--- config.mk ---
export PLATFORM = ihp-sg13g2
export DESIGN_NAME = dma_bus_requester_flat
export DESIGN_NICKNAME = d
export VERILOG_FILES = /design/src/rtl/dma_bus_requester_pkg.sv /design/src/rtl/dma_bus_requester_if.sv /design/src/rtl/dma_bus_requester_sync2.sv /design/src/rtl/dma_bus_requester.sv /design/src/flat_wrapper.sv
export SDC_FILE = /design/constraint.sdc
export NUM_CORES = 1
export LEC_CHECK = 0
export ABC_AREA = 1
export BUFFER_PORTS_ARGS = -buffer_cell sg13g2_buf_1
export CAP_MARGIN = 40
export CORE_MARGIN = 20
export CORE_UTILIZATION = 57
export DETAILED_ROUTE_END_ITERATION = 10
export PLACE_DENSITY = 0.79
export SLEW_MARGIN = 20
export SYNTH_ARGS = -nofsm -noshare
export SYNTH_HDL_FRONTEND = slang
export SYNTH_SLANG_ARGS = --single-unit
--- constraint.sdc ---
create_clock -name C7M -period 1.3 [get_ports C7M]
set_input_delay 0.13 -clock C7M [delete_from_list [all_inputs] [get_ports C7M]]
set_output_delay 0.13 -clock C7M [all_outputs]
set_load 0.01 [all_outputs]
--- src/rtl/dma_bus_requester_pkg.sv ---
// Shared bus-control definitions for the 68000 DMA bus requester:
// FSM encoding, tenure/holdoff defaults, bus levels and output decode.
package dma_bus_requester_pkg;

    typedef enum logic [2:0] {
        ST_IDLE      = 3'd0,
        ST_REQUEST   = 3'd1,
        ST_WAIT_FREE = 3'd2,
        ST_OWN       = 3'd3,
        ST_RELEASE   = 3'd4,
        ST_NEGATE    = 3'd5,
        ST_HOLDOFF   = 3'd6
    } state_e;

    localparam logic [7:0] MAX_TENURE_DEF = 8'd64;
    localparam logic [3:0] HOLDOFF_DEF    = 4'd4;

    localparam logic SYNC_RESET_VAL = 1'b1;
    localparam logic BUS_ASSERTED_N = 1'b0;
    localparam logic BUS_NEGATED_N  = 1'b1;

    typedef struct packed {
        logic dma_gnt;
        logic br_n_out;
        logic br_n_oe;
        logic bgack_n_out;
        logic bgack_n_oe;
    } bus_outs_t;

    localparam bus_outs_t OUTS_RELEASED = '{
        dma_gnt:     1'b0,
        br_n_out:    BUS_NEGATED_N,
        br_n_oe:     1'b0,
        bgack_n_out: BUS_NEGATED_N,
        bgack_n_oe:  1'b0
    };

    // Output values for the state being entered; BR and BGACK drive sets are disjoint.
    function automatic bus_outs_t decode_outs(input state_e nxt, input logic was_own);
        bus_outs_t o;
        o = OUTS_RELEASED;
        case (nxt)
            ST_REQUEST, ST_WAIT_FREE: begin
                o.br_n_out = BUS_ASSERTED_N;
                o.br_n_oe  = 1'b1;
            end
            ST_OWN: begin
                o.bgack_n_out = BUS_ASSERTED_N;
                o.bgack_n_oe  = 1'b1;
                o.dma_gnt     = was_own;
            end
            ST_RELEASE: begin
                o.bgack_n_out = BUS_ASSERTED_N;
                o.bgack_n_oe  = 1'b1;
            end
            ST_NEGATE: begin
                o.bgack_n_out = BUS_NEGATED_N;
                o.bgack_n_oe  = 1'b1;
            end
            ST_IDLE, ST_HOLDOFF: begin
                o = OUTS_RELEASED;
            end
            default: begin
                o = OUTS_RELEASED;
            end
        endcase
        return o;
    endfunction

endpackage

--- src/rtl/dma_bus_requester_if.sv ---
// Local DMA handshake plus 68000 arbitration pins of the bus requester.
interface dma_bus_requester_if;

    logic DMA_REQ;
    logic DMA_BUSY;
    logic DMA_GNT;
    logic BG_n_IN;
    logic BGACK_n_IN;
    logic AS_n_IN;
    logic DTACK_n_IN;
    logic BR_n_OUT;
    logic BR_n_OE;
    logic BGACK_n_OUT;
    logic BGACK_n_OE;

    modport master (
        input  DMA_REQ, DMA_BUSY, BG_n_IN, BGACK_n_IN, AS_n_IN, DTACK_n_IN,
        output DMA_GNT, BR_n_OUT, BR_n_OE, BGACK_n_OUT, BGACK_n_OE
    );

    modport slave (
        output DMA_REQ, DMA_BUSY, BG_n_IN, BGACK_n_IN, AS_n_IN, DTACK_n_IN,
        input  DMA_GNT, BR_n_OUT, BR_n_OE, BGACK_n_OUT, BGACK_n_OE
    );

endinterface

--- src/rtl/dma_bus_requester_sync2.sv ---
// Two-flop synchronizer for an asynchronous active-low bus line; resets to
// the negated level so a reset never looks like a bus event.
module dma_bus_requester_sync2
    import dma_bus_requester_pkg::*;
(
    input  logic clk,
    input  logic rst_n,
    input  logic d,
    output logic q
);

    logic meta_r;
    logic sync_r;

    // two-stage capture of the asynchronous input
    always_ff @(posedge clk or negedge rst_n) begin
        if (!rst_n) begin
            meta_r <= SYNC_RESET_VAL;
            sync_r <= SYNC_RESET_VAL;
        end else begin
            meta_r <= d;
            sync_r <= meta_r;
        end
    end

    assign q = sync_r;

endmodule

--- src/rtl/dma_bus_requester.sv ---
// 68000 bus requester for a local DMA engine: BR/BG/BGACK arbitration with
// bounded tenure, graceful release and a holdoff before re-requesting.
module dma_bus_requester
    import dma_bus_requester_pkg::*;
#(
    parameter logic [7:0] MAX_TENURE = MAX_TENURE_DEF,
    parameter logic [3:0] HOLDOFF    = HOLDOFF_DEF
) (
    input  logic                C7M,
    input  logic                RESET_n,
    dma_bus_requester_if.master bus
);

    logic bg_n_s;
    logic bgack_n_s;
    logic as_n_s;
    logic dtack_n_s;

    dma_bus_requester_sync2 u_sync_bg (
        .clk   (C7M),
        .rst_n (RESET_n),
        .d     (bus.BG_n_IN),
        .q     (bg_n_s)
    );

    dma_bus_requester_sync2 u_sync_bgack (
        .clk   (C7M),
        .rst_n (RESET_n),
        .d     (bus.BGACK_n_IN),
        .q     (bgack_n_s)
    );

    dma_bus_requester_sync2 u_sync_as (
        .clk   (C7M),
        .rst_n (RESET_n),
        .d     (bus.AS_n_IN),
        .q     (as_n_s)
    );

    dma_bus_requester_sync2 u_sync_dtack (
        .clk   (C7M),
        .rst_n (RESET_n),
        .d     (bus.DTACK_n_IN),
        .q     (dtack_n_s)
    );

    state_e     state_r;
    state_e     state_nxt_s;
    logic [7:0] tenure_r;
    logic [7:0] tenure_nxt_s;
    logic [7:0] tenure_inc_s;
    logic [3:0] hold_r;
    logic [3:0] hold_nxt_s;
    logic [3:0] hold_inc_s;
    bus_outs_t  outs_r;
    bus_outs_t  outs_nxt_s;

    // Counters exit on their incremented value so the state leaves on the
    // same edge the count is reached: exactly MAX_TENURE / HOLDOFF cycles.
    always_comb begin
        state_nxt_s  = state_r;
        tenure_nxt_s = tenure_r;
        hold_nxt_s   = hold_r;
        tenure_inc_s = (tenure_r >= MAX_TENURE) ? tenure_r : tenure_r + 8'd1;
        hold_inc_s   = (hold_r >= HOLDOFF) ? hold_r : hold_r + 4'd1;

        case (state_r)
            ST_IDLE: begin
                tenure_nxt_s = 8'd0;
                hold_nxt_s   = 4'd0;
                if (bus.DMA_REQ && bgack_n_s) begin
                    state_nxt_s = ST_REQUEST;
                end else begin
                    state_nxt_s = ST_IDLE;
                end
            end
            ST_REQUEST: begin
                if (!bus.DMA_REQ) begin
                    state_nxt_s = ST_IDLE;
                end else if (!bg_n_s) begin
                    state_nxt_s = ST_WAIT_FREE;
                end else begin
                    state_nxt_s = ST_REQUEST;
                end
            end
            ST_WAIT_FREE: begin
                if (as_n_s && dtack_n_s && bgack_n_s) begin
                    state_nxt_s  = ST_OWN;
                    tenure_nxt_s = 8'd0;
                end else begin
                    state_nxt_s = ST_WAIT_FREE;
                end
            end
            ST_OWN: begin
                tenure_nxt_s = tenure_inc_s;
                if (!bus.DMA_REQ || (tenure_inc_s >= MAX_TENURE)) begin
                    state_nxt_s = ST_RELEASE;
                end else begin
                    state_nxt_s = ST_OWN;
                end
            end
            ST_RELEASE: begin
                if (!bus.DMA_BUSY) begin
                    state_nxt_s = ST_NEGATE;
                end else begin
                    state_nxt_s = ST_RELEASE;
                end
            end
            ST_NEGATE: begin
                hold_nxt_s  = 4'd0;
                state_nxt_s = ST_HOLDOFF;
            end
            ST_HOLDOFF: begin
                hold_nxt_s = hold_inc_s;
                if (hold_inc_s >= HOLDOFF) begin
                    state_nxt_s = ST_IDLE;
                end else begin
                    state_nxt_s = ST_HOLDOFF;
                end
            end
            default: begin
                state_nxt_s  = ST_IDLE;
                tenure_nxt_s = 8'd0;
                hold_nxt_s   = 4'd0;
            end
        endcase

        outs_nxt_s = decode_outs(state_nxt_s, state_r == ST_OWN);
    end

    // state, counters and registered bus outputs
    always_ff @(posedge C7M or negedge RESET_n) begin
        if (!RESET_n) begin
            state_r  <= ST_IDLE;
            tenure_r <= 8'd0;
            hold_r   <= 4'd0;
            outs_r   <= OUTS_RELEASED;
        end else begin
            state_r  <= state_nxt_s;
            tenure_r <= tenure_nxt_s;
            hold_r   <= hold_nxt_s;
            outs_r   <= outs_nxt_s;
        end
    end

    assign bus.DMA_GNT     = outs_r.dma_gnt;
    assign bus.BR_n_OUT    = outs_r.br_n_out;
    assign bus.BR_n_OE     = outs_r.br_n_oe;
    assign bus.BGACK_n_OUT = outs_r.bgack_n_out;
    assign bus.BGACK_n_OE  = outs_r.bgack_n_oe;

endmodule
--- src/flat_wrapper.sv ---
// flat-port wrapper written by rule: the top's interface ports become plain ports
module dma_bus_requester_flat import dma_bus_requester_pkg::*;
#(
    parameter logic [7:0] MAX_TENURE = MAX_TENURE_DEF,
    parameter logic [3:0] HOLDOFF    = HOLDOFF_DEF
)
  (C7M, RESET_n, bus_DMA_REQ, bus_DMA_BUSY, bus_BG_n_IN, bus_BGACK_n_IN, bus_AS_n_IN, bus_DTACK_n_IN, bus_DMA_GNT, bus_BR_n_OUT, bus_BR_n_OE, bus_BGACK_n_OUT, bus_BGACK_n_OE);
  dma_bus_requester_if bus_i ();
  input  logic C7M;
  input  logic RESET_n;
  input wire logic [$bits(bus_i.DMA_REQ)-1:0] bus_DMA_REQ;
  input wire logic [$bits(bus_i.DMA_BUSY)-1:0] bus_DMA_BUSY;
  input wire logic [$bits(bus_i.BG_n_IN)-1:0] bus_BG_n_IN;
  input wire logic [$bits(bus_i.BGACK_n_IN)-1:0] bus_BGACK_n_IN;
  input wire logic [$bits(bus_i.AS_n_IN)-1:0] bus_AS_n_IN;
  input wire logic [$bits(bus_i.DTACK_n_IN)-1:0] bus_DTACK_n_IN;
  output wire logic [$bits(bus_i.DMA_GNT)-1:0] bus_DMA_GNT;
  output wire logic [$bits(bus_i.BR_n_OUT)-1:0] bus_BR_n_OUT;
  output wire logic [$bits(bus_i.BR_n_OE)-1:0] bus_BR_n_OE;
  output wire logic [$bits(bus_i.BGACK_n_OUT)-1:0] bus_BGACK_n_OUT;
  output wire logic [$bits(bus_i.BGACK_n_OE)-1:0] bus_BGACK_n_OE;
  assign bus_i.DMA_REQ = bus_DMA_REQ;
  assign bus_i.DMA_BUSY = bus_DMA_BUSY;
  assign bus_i.BG_n_IN = bus_BG_n_IN;
  assign bus_i.BGACK_n_IN = bus_BGACK_n_IN;
  assign bus_i.AS_n_IN = bus_AS_n_IN;
  assign bus_i.DTACK_n_IN = bus_DTACK_n_IN;
  assign bus_DMA_GNT = bus_i.DMA_GNT;
  assign bus_BR_n_OUT = bus_i.BR_n_OUT;
  assign bus_BR_n_OE = bus_i.BR_n_OE;
  assign bus_BGACK_n_OUT = bus_i.BGACK_n_OUT;
  assign bus_BGACK_n_OE = bus_i.BGACK_n_OE;
  dma_bus_requester #(.MAX_TENURE(MAX_TENURE), .HOLDOFF(HOLDOFF)) u_core (.C7M(C7M), .RESET_n(RESET_n), .bus(bus_i));
endmodule
# Word level (Yosys, flattened, before mapping)
# Index checks and enable logic that the tools add are counted.
# Widths: inputs -> output; s select.
# totals
register_bits	28
latch_bits	0
ram_bits	0
rom_bits	0
input_bits	8
output_inout_bits	5
word_cells	62
n_memories	0
# op_classes
addsub	2
mul	0
div_mod_pow	0
magnitude_cmp	4
n_eq_ne	12
n_shift	0
n_mux	16
n_bitwise	1
n_reduce_logical	11
# op_table
cell	n
$pmux 8 s3	1
$pmux 3 s7	1
$ge 8x7->1 const B	2
$mux 8	2
$eq 3x3->1 const B	5
$eq 3x2->1 const B	4
$mux 3	3
$add 8x1->8 const B	1
$ge 4x3->1 const B	2
$pmux 4 s2	1
$reduce_or 4->1	2
$eq 3x1->1 const B	2
$add 4x1->4 const B	1
$mux 1	4
$mux 2	2
$mux 4	1
$pmux 2 s2	1
$reduce_or 2->1	2
$logic_and 1x1->1	3
$logic_not 3->1	1
$ne 2x1->1 const B	1
$reduce_and 2->1	1
$logic_not 1->1	1
$logic_or 1x1->1	1
$not 1->1	1

# Longest topological paths before layout
# Gate-level depths: netlist (run 1).
# logic_depth
word_depth	9
depth_mapped	10
depth_no_buf	10

# Cells and area by module
# Synthesis (run 1) repeated with hierarchy kept, for this count alone.
# hier_totals
cells_unflattened	148
hier_area_um2	2313.4
# modules_own_cells
module	n_inst	cells_each	area_per_inst_um2	seq_area_each_um2
dma_bus_requester	1	132	1863.4	979.8
dma_bus_requester_sync2	4	4	112.5	98.0

# Worst setup path before layout (run 1)
# OpenSTA, ideal clock, no wires.
# synth_path
kind	register to register
from	register u_core.state_r[2]
to	register u_core.tenure_r[3]
setup_ns	0.126
t_arrival_ns	0.777
required_ns	1.174
path_slack_ns	0.397
path_stages_with_launch	9
n_path_buf	0
period_less_slack_ns	0.903
path_cell_list	dfrbpq_1 inv_4 nand3_1 o21ai_1 inv_2 nand2_2 nor2_2 nor2_1 nor3_2
# synth_between
elab_chain_len	4
elab_cells_between_ends	11
cone_classes	eq/ne (7); mux (1); bitwise (1); reduce/logical (2)
# synth_rtl
item	line	text
start: declaration	dma_bus_requester.sv:47	state_e state_r;
start signal: assignment	dma_bus_requester.sv:139	state_r <= state_nxt_s;
parallel branches: the longest is 4 deep, another holds $pmux 8 s3	-	
end signal: assignment	dma_bus_requester.sv:140	tenure_r <= tenure_nxt_s;
end: declaration	dma_bus_requester.sv:49	logic [7:0] tenure_r;
# Several ways; the timed one is not identified.
# A chain may end at the register's enable or synchronous reset.

# Worst setup path after layout (run 1)
# layout_path
from	register u_core.state_r[2]
to	register u_core.tenure_r[5]
# The elaborated chain is that of the path after synthesis.

==> summary.md, run 1 <==
| Metric | Value |
|---|---|
| Sequential share of the synthesized area | 58.5% |
| Vias in the first global route | 928 |
| # IOs | 13 |
| Total gr overflow | 0 |
| VDD IR max | 0.0212 V |
| Metal4 WL | 66 um |
| Worst Path Max Fanout | 8 |
| Clock latency at the later pin of the worst-skew pair | 200 ps |
| Worst slew margin | 91.1% |
| # Taps | 0 |
| Min Tclk post-route | 1070 ps |
| Top-area cell type share of the netlist area | 58.5% |
| RSZ-0062 raised after global routing | no |
| Initial antenna violation count | 0 |
| Slew Limit Fails | 0 |
| GRT Util Overall | 4.58% |
| Metal3 wire len | 1250 um |
| Worst setup path category | reg2reg |
| Die area | 10800 um2 |
| Synth unique cells | 18 |
| Drt first pass iters | 4 |
| Fin area | 2550 um2 |
| Total CTS buffers | 5 |
| Area of the core | 3860 um2 |
| Endpoints failing setup | 0 |
| WP data required | 1390 ps |
| HPWL Detailed | 2510 um |
| Final TNS setup | 0 ps |
| Metal2 wire length | 1850 um |
| Area of the multi-input gates | 813 um2 |
| Fin Hold WS | 28.5 ps |
| Tcrit/Tclk final | 82.3% |
| Worst-Margin Slew | 223 ps |
| Area Growth Syn to Fin | 8.67% |
| DIE WIDTH | 104 um |
| Pins over their fanout limit | 0 |
| First-pass GRT wire length | 5340 um |
| Cell area after synthesis | 2340 um2 |
| Synth warn | 1 |
| Synth area leaders | dfrbpq_1 (59%), nor2_1 (5.9%), nand3_1 (5.4%) |
| Antenna fix cells | 0 |
| CTS tree | done |
| Status | finished clean |
| Site row count | 16 |
| Largest area contributor in the netlist | dfrbpq_1 |
| Post-route ant nets | 0 |
| Synthesis-stage register bit count | 28 |
| Largest stage delay, worst path | 250 ps |
| Leakage power figure | 0.0945 uW |
| Crit start category | register |
| Hold/Removal Path Class | in2reg |
| Final wirelength | 3180 um |
| H-tree level count | 2 |
| CTS Sinks | 28 |
| Setup crit end kind | register |
| Pin count of the biggest net entering global routing | 9 |
| DR DRC count | 0 |
| # nets final | 174 |
| Clock Path Buffers | 2 |
| Final GP Congestion | 0.474 |
| Hold Violations, Final | 0 |
| Register Area | 1370 um2 |
| Total number of vias | 901 |
| Skew final | 7.24 ps |
| Worst EP arrival | 1160 ps |
| Syn Nets | 149 |
| Share of layout cells above drive strength 1 | 17.7% |
| Starting Density | 60.7% |
| Drt wl/cell | 19.4 um |
| CTS resizes | 0 |
| # fillers | 192 |
| Buf/Inv on CP | 2 |
| Most used cell, CP | o21ai_1 |
| Max-Cap Viols | 0 |
| PD cells | 858 nW/um2 |
| Slowest cell on the critical path | dfrbpq_1 |
| Root Driver | buf_2 |
| Die span in y | 104 um |
| Delay-heaviest family, CP | compound AO/OA/AOI/OAI gates |
| Syn Inst Count | 141 |
| Placed cell areas | 2450 um2 |
| Via-to-Cell Ratio | 5.49 |
| PortBufs | 12 |
| Iter 0 DRT Violations | 64 |
| Critical Path, Cell by Cell | inv_4, nand3_1, o21ai_1, nor2_2, inv_2, o21ai_1, a21oi_1 |
| Max Fclk | 0.935 GHz |
| Mean post-synth cell area | 16.6 um2 |
| Clk slew on worst S/H paths | 70 ps |
-- power by group --
part	switching (uW)	internal (uW)	total [uW]
Combinational	349	191	540
Clock	160	77.5	238
Sequential	64.1	1350	1410
Total	573	1610	2190
-- placed cells by master, fill, tap and decap left out, types with 5 or more instances in the layout --
cell / netlist / layout
dfrbpq_1: 28 / 28
inv_1: 20 / 20
nor2_1: 19 / 19
buf_1: 0 / 15
nand3_1: 14 / 14
nand2_1: 11 / 11
a21oi_1: 7 / 7
nand2_2: 6 / 6
nor3_1: 6 / 6
nor2b_1: 5 / 5
buf_2: 0 / 5
-- path summary, 6_finish.rpt --
path	start	slack [ps]	end	cells after the start
max	u_core.state_r[2]$_DFF_PN0_	230	u_core.tenure_r[5]$_DFFE_PN0P_	7
max in group asynchronous	RESET_n	780	u_core.tenure_r[7]$_DFFE_PN0P_	2
min in group asynchronous	RESET_n	230	u_core.bus.BGACK_n_OE$_DFF_PN0_	1
max reg2reg	u_core.state_r[2]$_DFF_PN0_	230	u_core.tenure_r[5]$_DFFE_PN0P_	7
min reg2reg	u_core.u_sync_dtack.meta_r$_DFF_PN1_	200	u_core.u_sync_dtack.q$_DFF_PN1_	0
min	bus_DTACK_n_IN	30	u_core.u_sync_dtack.meta_r$_DFF_PN1_	2
-- per-stage QoR --
stage | util (%) | instances | setup WS, ps | power (uW)
after detailed placement | 63.5 | 156 | 267 | 1970
after global routing | 66.0 | 164 | 95.5 | 2320
after global placement | 63.5 | 156 | 287 | 1950
after CTS | 64.7 | 161 | 231 | 2190
after floorplan | - | 141 | 397 | 1830
final | 66.0 | 164 | 230 | 2190
-- sequential cells by signal (all words and copies together), names as in the netlist --
signal / cells
u_core.bus.BGACK_n_OE: 1
u_core.bus.DMA_GNT: 1
u_core.bus.BR_n_OE: 1
u_core.state_r: 3
u_core.u_sync_bg.meta_r: 1
u_core.tenure_r: 8
u_core.u_sync_dtack.meta_r: 1
u_core.u_sync_dtack.q: 1
u_core.u_sync_bgack.q: 1
u_core.u_sync_bg.q: 1
u_core.bus.BR_n_OUT: 1
u_core.u_sync_bgack.meta_r: 1
u_core.hold_r: 4
u_core.bus.BGACK_n_OUT: 1
u_core.u_sync_as.meta_r: 1
u_core.u_sync_as.q: 1
-- cell usage after synthesis --
cell,instances
nand3b_1,3
nand3_1,14
nor2_1,19
nor2_2,4
a22oi_1,1
inv_2,4
nor2b_1,5
nor3_2,4
inv_1,20
nand2_2,6
inv_4,2
nor3_1,6
dfrbpq_1,28
nor2b_2,2
nand2_1,11
o21ai_1,3
nand2b_2,2
a21oi_1,7
-- cells by family (layout without fill, tap and decap cells) --
group / Yosys count / in the layout / share of synthesized area [%]
compound gates: 11 / 11 / 4.33
simple gates: 76 / 76 / 30.3
buf+inv: 26 / 49 / 6.81
flops: 28 / 28 / 58.5
-- per-layer routing --
metal	share of wire (%)	global-route usage, %
Metal2	58	11.9
Metal3	39	7.06
Metal4	2.1	0
Metal5	0	0
-- layout make-up --
cell class                 count  area share [%]
clock buffer                   5            1.78
inverter                      26            6.27
sequential                    28            53.8
multi-input combinational     87            31.9
timing repair buffer          18            6.20
-- timing repair --
action,CTS,global route
hold buffers,0,3
setup buffers,0,0
endpoints found under the hold margin,0,3
(Power assumes the default switching activity.)
==> run 2: changes to the inputs <==
--- a/config.mk
+++ b/config.mk
@@ -5,13 +5,13 @@
 export SDC_FILE = /design/constraint.sdc
 export NUM_CORES = 1
 export LEC_CHECK = 0
-export ABC_AREA = 1
+export ABC_AREA = 0
 export BUFFER_PORTS_ARGS = -buffer_cell sg13g2_buf_1
 export CAP_MARGIN = 40
 export CORE_MARGIN = 20
-export CORE_UTILIZATION = 57
+export CORE_UTILIZATION = 52
 export DETAILED_ROUTE_END_ITERATION = 10
-export PLACE_DENSITY = 0.79
+export PLACE_DENSITY = 0.76
 export SLEW_MARGIN = 20
 export SYNTH_ARGS = -nofsm -noshare
 export SYNTH_HDL_FRONTEND = slang
==> constraint.sdc (replaced) <==
create_clock -name C7M -period 0.94 [get_ports C7M]
set_input_delay 0.094 -clock C7M [delete_from_list [all_inputs] [get_ports C7M]]
set_output_delay 0.094 -clock C7M [all_outputs]
set_load 0.01 [all_outputs]
==> run 2 against run 1 <==
Synthesized cell count fell by 2.1%. Flip-flop and latch count did not move. First-iteration DRC count rose by 61%. Wire length rose by 29%. Synthesized area rose by 2.3%. Final cell count rose by 26%. Design area rose by 17%. Via count rose by 30%. Critical path depth fell by 1. Count of clock-buffer cells in the layout did not move. Global-route usage rose by 0.66 points. Critical path type unchanged. Critical endpoint is now u_core.bus.DMA_GNT$_DFF_PN0_.
==> summary.md, run 2 <==
| Metric | Value |
|---|---|
| Initial antenna violation count | 0 (unchanged) |
| GRT Util Overall | 5.24% (was 4.58%) |
| Worst slew margin | 91.5% (was 91.1%) |
| Delay-heaviest family, CP | simple AND/OR/NAND/NOR gates (was compound AO/OA/AOI/OAI gates) |
| Metal3 wire len | 1600 um (was 1250 um) |
| Antenna fix cells | 0 (unchanged) |
| Cell area after synthesis | 2400 um2 (was 2340 um2) |
| Vias in the first global route | 1119 (was 928) |
| Endpoints failing setup | 0 (unchanged) |
| Metal2 wire length | 2240 um (was 1850 um) |
| CTS Sinks | 28 (unchanged) |
| Status | finished clean (unchanged) |
| Die span in y | 108 um (was 104 um) |
| Syn Nets | 146 (was 149) |
| Via-to-Cell Ratio | 5.66 (was 5.49) |
| Synth unique cells | 27 (was 18) |
| Synth warn | 1 (unchanged) |
| R2r startpoint | u_core.tenure_r[7]$_DFFE_PN0P_ (was u_core.state_r[2]$_DFF_PN0_) |
| Clock latency at the later pin of the worst-skew pair | 210 ps (was 200 ps) |
| Total gr overflow | 0 (unchanged) |
| Sequential share of the synthesized area | 57.2% (was 58.5%) |
| Syn Inst Count | 138 (was 141) |
| Count leader, synth | dfrbpq_1 (unchanged) |
| Max Fclk | 1.06 GHz (was 0.935 GHz) |
| Largest area contributor in the netlist | dfrbpq_1 (unchanged) |
| Reg2reg path depth | 6 (was 7) |
| Worst EP arrival | 1030 ps (was 1160 ps) |
| Clock Path Buffers | 2 (unchanged) |
| Total number of vias | 1171 (was 901) |
| Crit start category | register (unchanged) |
| Main synth FF type | dfrbpq_1 (unchanged) |
| Register Area | 1390 um2 (was 1370 um2) |
| HPWL Detailed | 2810 um (was 2510 um) |
| CTS tree | done (unchanged) |
| Max-Cap Viols | 0 (unchanged) |
| Root Driver | buf_2 (unchanged) |
| DP Worst Slack | -60.4 ps (was 267 ps) |
| Sw frac | 25.5% (was 26.2%) |
| Commonest non-fill, non-tap cells in the layout | buf_1 (51), dfrbpq_1 (19), inv_1 (16) (was dfrbpq_1 (28), inv_1 (20), nor2_1 (19)) |
| Most used cell, CP | buf_1 (was o21ai_1) |
| Worst setup path category | reg2reg (unchanged) |
| Post-route ant nets | 0 (unchanged) |
| DR DRC count | 0 (unchanged) |
| Final TNS setup | 0 ps (unchanged) |
| Pin count of the biggest net entering global routing | 9 (unchanged) |
| First-pass GRT wire length | 6560 um (was 5340 um) |
| Total CTS buffers | 5 (unchanged) |
| Metal4 WL | 262 um (was 66 um) |
| Critical Path, Cell by Cell | nor2_2, buf_1, nand4_1, buf_1, buf_1, inv_1 (was inv_4, nand3_1, o21ai_1, nor2_2, inv_2, o21ai_1, a21oi_1) |
| PortBufs | 12 (unchanged) |
| Drt wl/cell | 19.8 um (was 19.4 um) |
| Pins over their fanout limit | 0 (unchanged) |
| Hold/Removal Path Class | in2async (was in2reg) |
| Iter 0 DRT Violations | 103 (was 64) |
| Finished Core Util | 68.7% (was 66.0%) |
| Top-area cell type share of the netlist area | 57.2% (was 58.5%) |
| DIE WIDTH | 108 um (was 104 um) |
| Area of the core | 4350 um2 (was 3860 um2) |
| # Taps | 0 (unchanged) |
| R2r endpoint | u_core.bus.DMA_GNT$_DFF_PN0_ (was u_core.tenure_r[5]$_DFFE_PN0P_) |
| R2R Setup Slk | 0.7 ps (was 230 ps) |
| WP data required | 1030 ps (was 1390 ps) |
| Starting Density | 55.2% (was 60.7%) |
| Setup crit end kind | register (unchanged) |
| Fin Hold WS | 192 ps (was 28.5 ps) |
| Biggest regs | u_core.tenure_r: 8 flops, u_core.hold_r: 4 flops, u_core.state_r: 3 flops (unchanged) |
| Placed Instances | 178 (was 156) |
| Hold Violations, Final | 0 (unchanged) |
| H-tree level count | 2 (unchanged) |
| Skew final | 9.89 ps (was 7.24 ps) |
| Slowest cell on the critical path | dfrbpq_1 (unchanged) |
| Min Tclk post-route | 939 ps (was 1070 ps) |
| RSZ-0062 raised after global routing | yes (was no) |
| Worst Path Max Fanout | 6 (was 8) |
| Leakage power figure | 0.101 uW (was 0.0945 uW) |
| Sequential share of power | 60.8% (was 64.4%) |
| Area Growth Syn to Fin | 24.5% (was 8.67%) |
| Synth area leaders | dfrbpq_1 (57%), a21oi_1 (4.5%), o21ai_1 (4.2%) (was dfrbpq_1 (59%), nor2_1 (5.9%), nand3_1 (5.4%)) |
| # fillers | 217 (was 192) |
| Top reg by flops | u_core.tenure_r (unchanged) |
| # IOs | 13 (unchanged) |
| # nets final | 217 (was 174) |
| Buf/Inv on CP | 4 (was 2) |
| VDD IR max | 0.00785 V (was 0.0212 V) |
| Psw | 811 uW (was 573 uW) |
| PD cells | 1070 nW/um2 (was 858 nW/um2) |
| Non-Filler Instances | 207 (was 164) |
| Combinational power share | 28.8% (was 24.7%) |
| Worst-Margin Slew | 213 ps (was 223 ps) |
| Share of layout cells above drive strength 1 | 19.3% (was 17.7%) |
| Mean post-synth cell area | 17.4 um2 (was 16.6 um2) |
| Tcrit/Tclk final | 99.9% (was 82.3%) |
| Site row count | 17 (was 16) |
| Clk slew on worst S/H paths | 80 ps (was 70 ps) |
| Largest stage delay, worst path | 220 ps (was 250 ps) |
| Part of the power in the clock network | 10.4% (was 10.9%) |
| Final WS setup | 0.748 ps (was 230 ps) |
| Final GP Congestion | 0.494 (was 0.474) |
| Slew Limit Fails | 0 (unchanged) |
| Most common cell after layout, fill and taps aside | buf_1 (was dfrbpq_1) |
| Top post-synthesis cells by count | dfrbpq_1 (28), inv_1 (16), a21oi_1 (12), nand2_1 (12), o21ai_1 (11) (was dfrbpq_1 (28), inv_1 (20), nor2_1 (19), nand3_1 (14), nand2_1 (11)) |
| Drt first pass iters | 4 (unchanged) |
| Internal Pwr Total | 2370 uW (was 1610 uW) |
| Area of the multi-input gates | 894 um2 (was 813 um2) |
| Die area | 11600 um2 (was 10800 um2) |
| Synthesis-stage register bit count | 28 (unchanged) |
| Max FFs per register | 8 (unchanged) |
| Final wirelength | 4110 um (was 3180 um) |
[run 2: cell types whose count changed in the layout (fill, tap and decap cells not counted), sizes merged, moves of 3 or more]
cell | previous run | this run
buf | 20 | 68
nor2 | 23 | 12
inv | 26 | 17
nand3 | 14 | 6
o21ai | 3 | 11
and2 | 0 | 7
a21oi | 7 | 13
nor2b | 7 | 1
nor3 | 10 | 4
a21o | 0 | 5
a22oi | 1 | 5
nand2 | 17 | 13
nand4 | 0 | 4
nand3b | 3 | 0
[run 2: kinds of logic (layout without fill, tap and decap cells)]
kind of cell,Yosys count,after routing,share of synthesized area (%)
muxes,1,1,0.756
xor gates and xnor gates,2,2,1.21
DFF,28,28,57.2
buffers and inverters,20,89,7.19
and+or+nand+nor,53,53,19.4
AOI/OAI and AO/OA,34,34,14.2
[run 2: worst reg2reg max path: stages, from the launching register on]
cell and delay (ps):
dfrbpq_1 220, nor2_2 130, buf_1 100, nand4_1 170
buf_1 110, buf_1 60, inv_1 30
[run 2: final cells by class]
| cell class | instances | share of cell area, % |
|---|---|---|
| Multi-Input combinational cell | 90 | 30.0 |
| Timing Repair Buffer | 67 | 18.9 |
| Sequential cell | 28 | 46.5 |
| Clock buffer | 5 | 1.52 |
| Inverter | 17 | 3.16 |
[run 2: worst max-delay path by stage]
stage / startpoint / end / cells past startpoint
4_1_cts: u_core.state_r[0]$_DFF_PN0_ / u_core.bus.BGACK_n_OUT$_DFF_PN1_ / 6
3_3_place_gp: u_core.state_r[1]$_DFF_PN0_ / u_core.bus.BR_n_OUT$_DFF_PN1_ / 5
6_report: u_core.tenure_r[7]$_DFFE_PN0P_ / u_core.bus.DMA_GNT$_DFF_PN0_ / 6
5_1_grt: u_core.u_sync_bgack.q$_DFF_PN1_ / u_core.tenure_r[1]$_DFFE_PN0P_ / 6
2_1_floorplan: u_core.state_r[0]$_DFF_PN0_ / u_core.bus.BGACK_n_OUT$_DFF_PN1_ / 6
3_5_place_dp: u_core.state_r[0]$_DFF_PN0_ / u_core.tenure_r[1]$_DFFE_PN0P_ / 6
[run 2: through the flow]
| stage | area [um2] | power [uW] |
|---|---|---|
| 6_report | 2990 | 3180 |
| 5_1_grt | 2990 | 3360 |
| 4_1_cts | 2880 | 3120 |
| 3_5_place_dp | 2650 | 2720 |
| 3_3_place_gp | 2650 | 2690 |
| 2_1_floorplan | 2400 | 2520 |
[run 2: what timing repair did]
action,4_1_cts,5_1_grt
setup buffers,13,7
pin swaps,12,15
gates resized for setup,7,18
hold buffers,4,0
setup endpoints to repair,11,15
endpoints found under the hold margin,4,0
[run 2: layer usage]
layer | track usage (%) | share of wire, %
Metal5 | 0 | 0
Metal4 | 0.129 | 6.4
Metal3 | 7.09 | 39
Metal2 | 14.7 | 55
[run 2: power groups by stage]
stage / Combinational, uW / Sequential [uW] / Clock, uW
final: 917 / 1940 / 330
after global routing: 1020 / 1940 / 391
after CTS: 843 / 1930 / 347
after detailed placement: 755 / 1970 / 0
after global placement: 731 / 1960 / 0
after floorplan: 575 / 1950 / 0
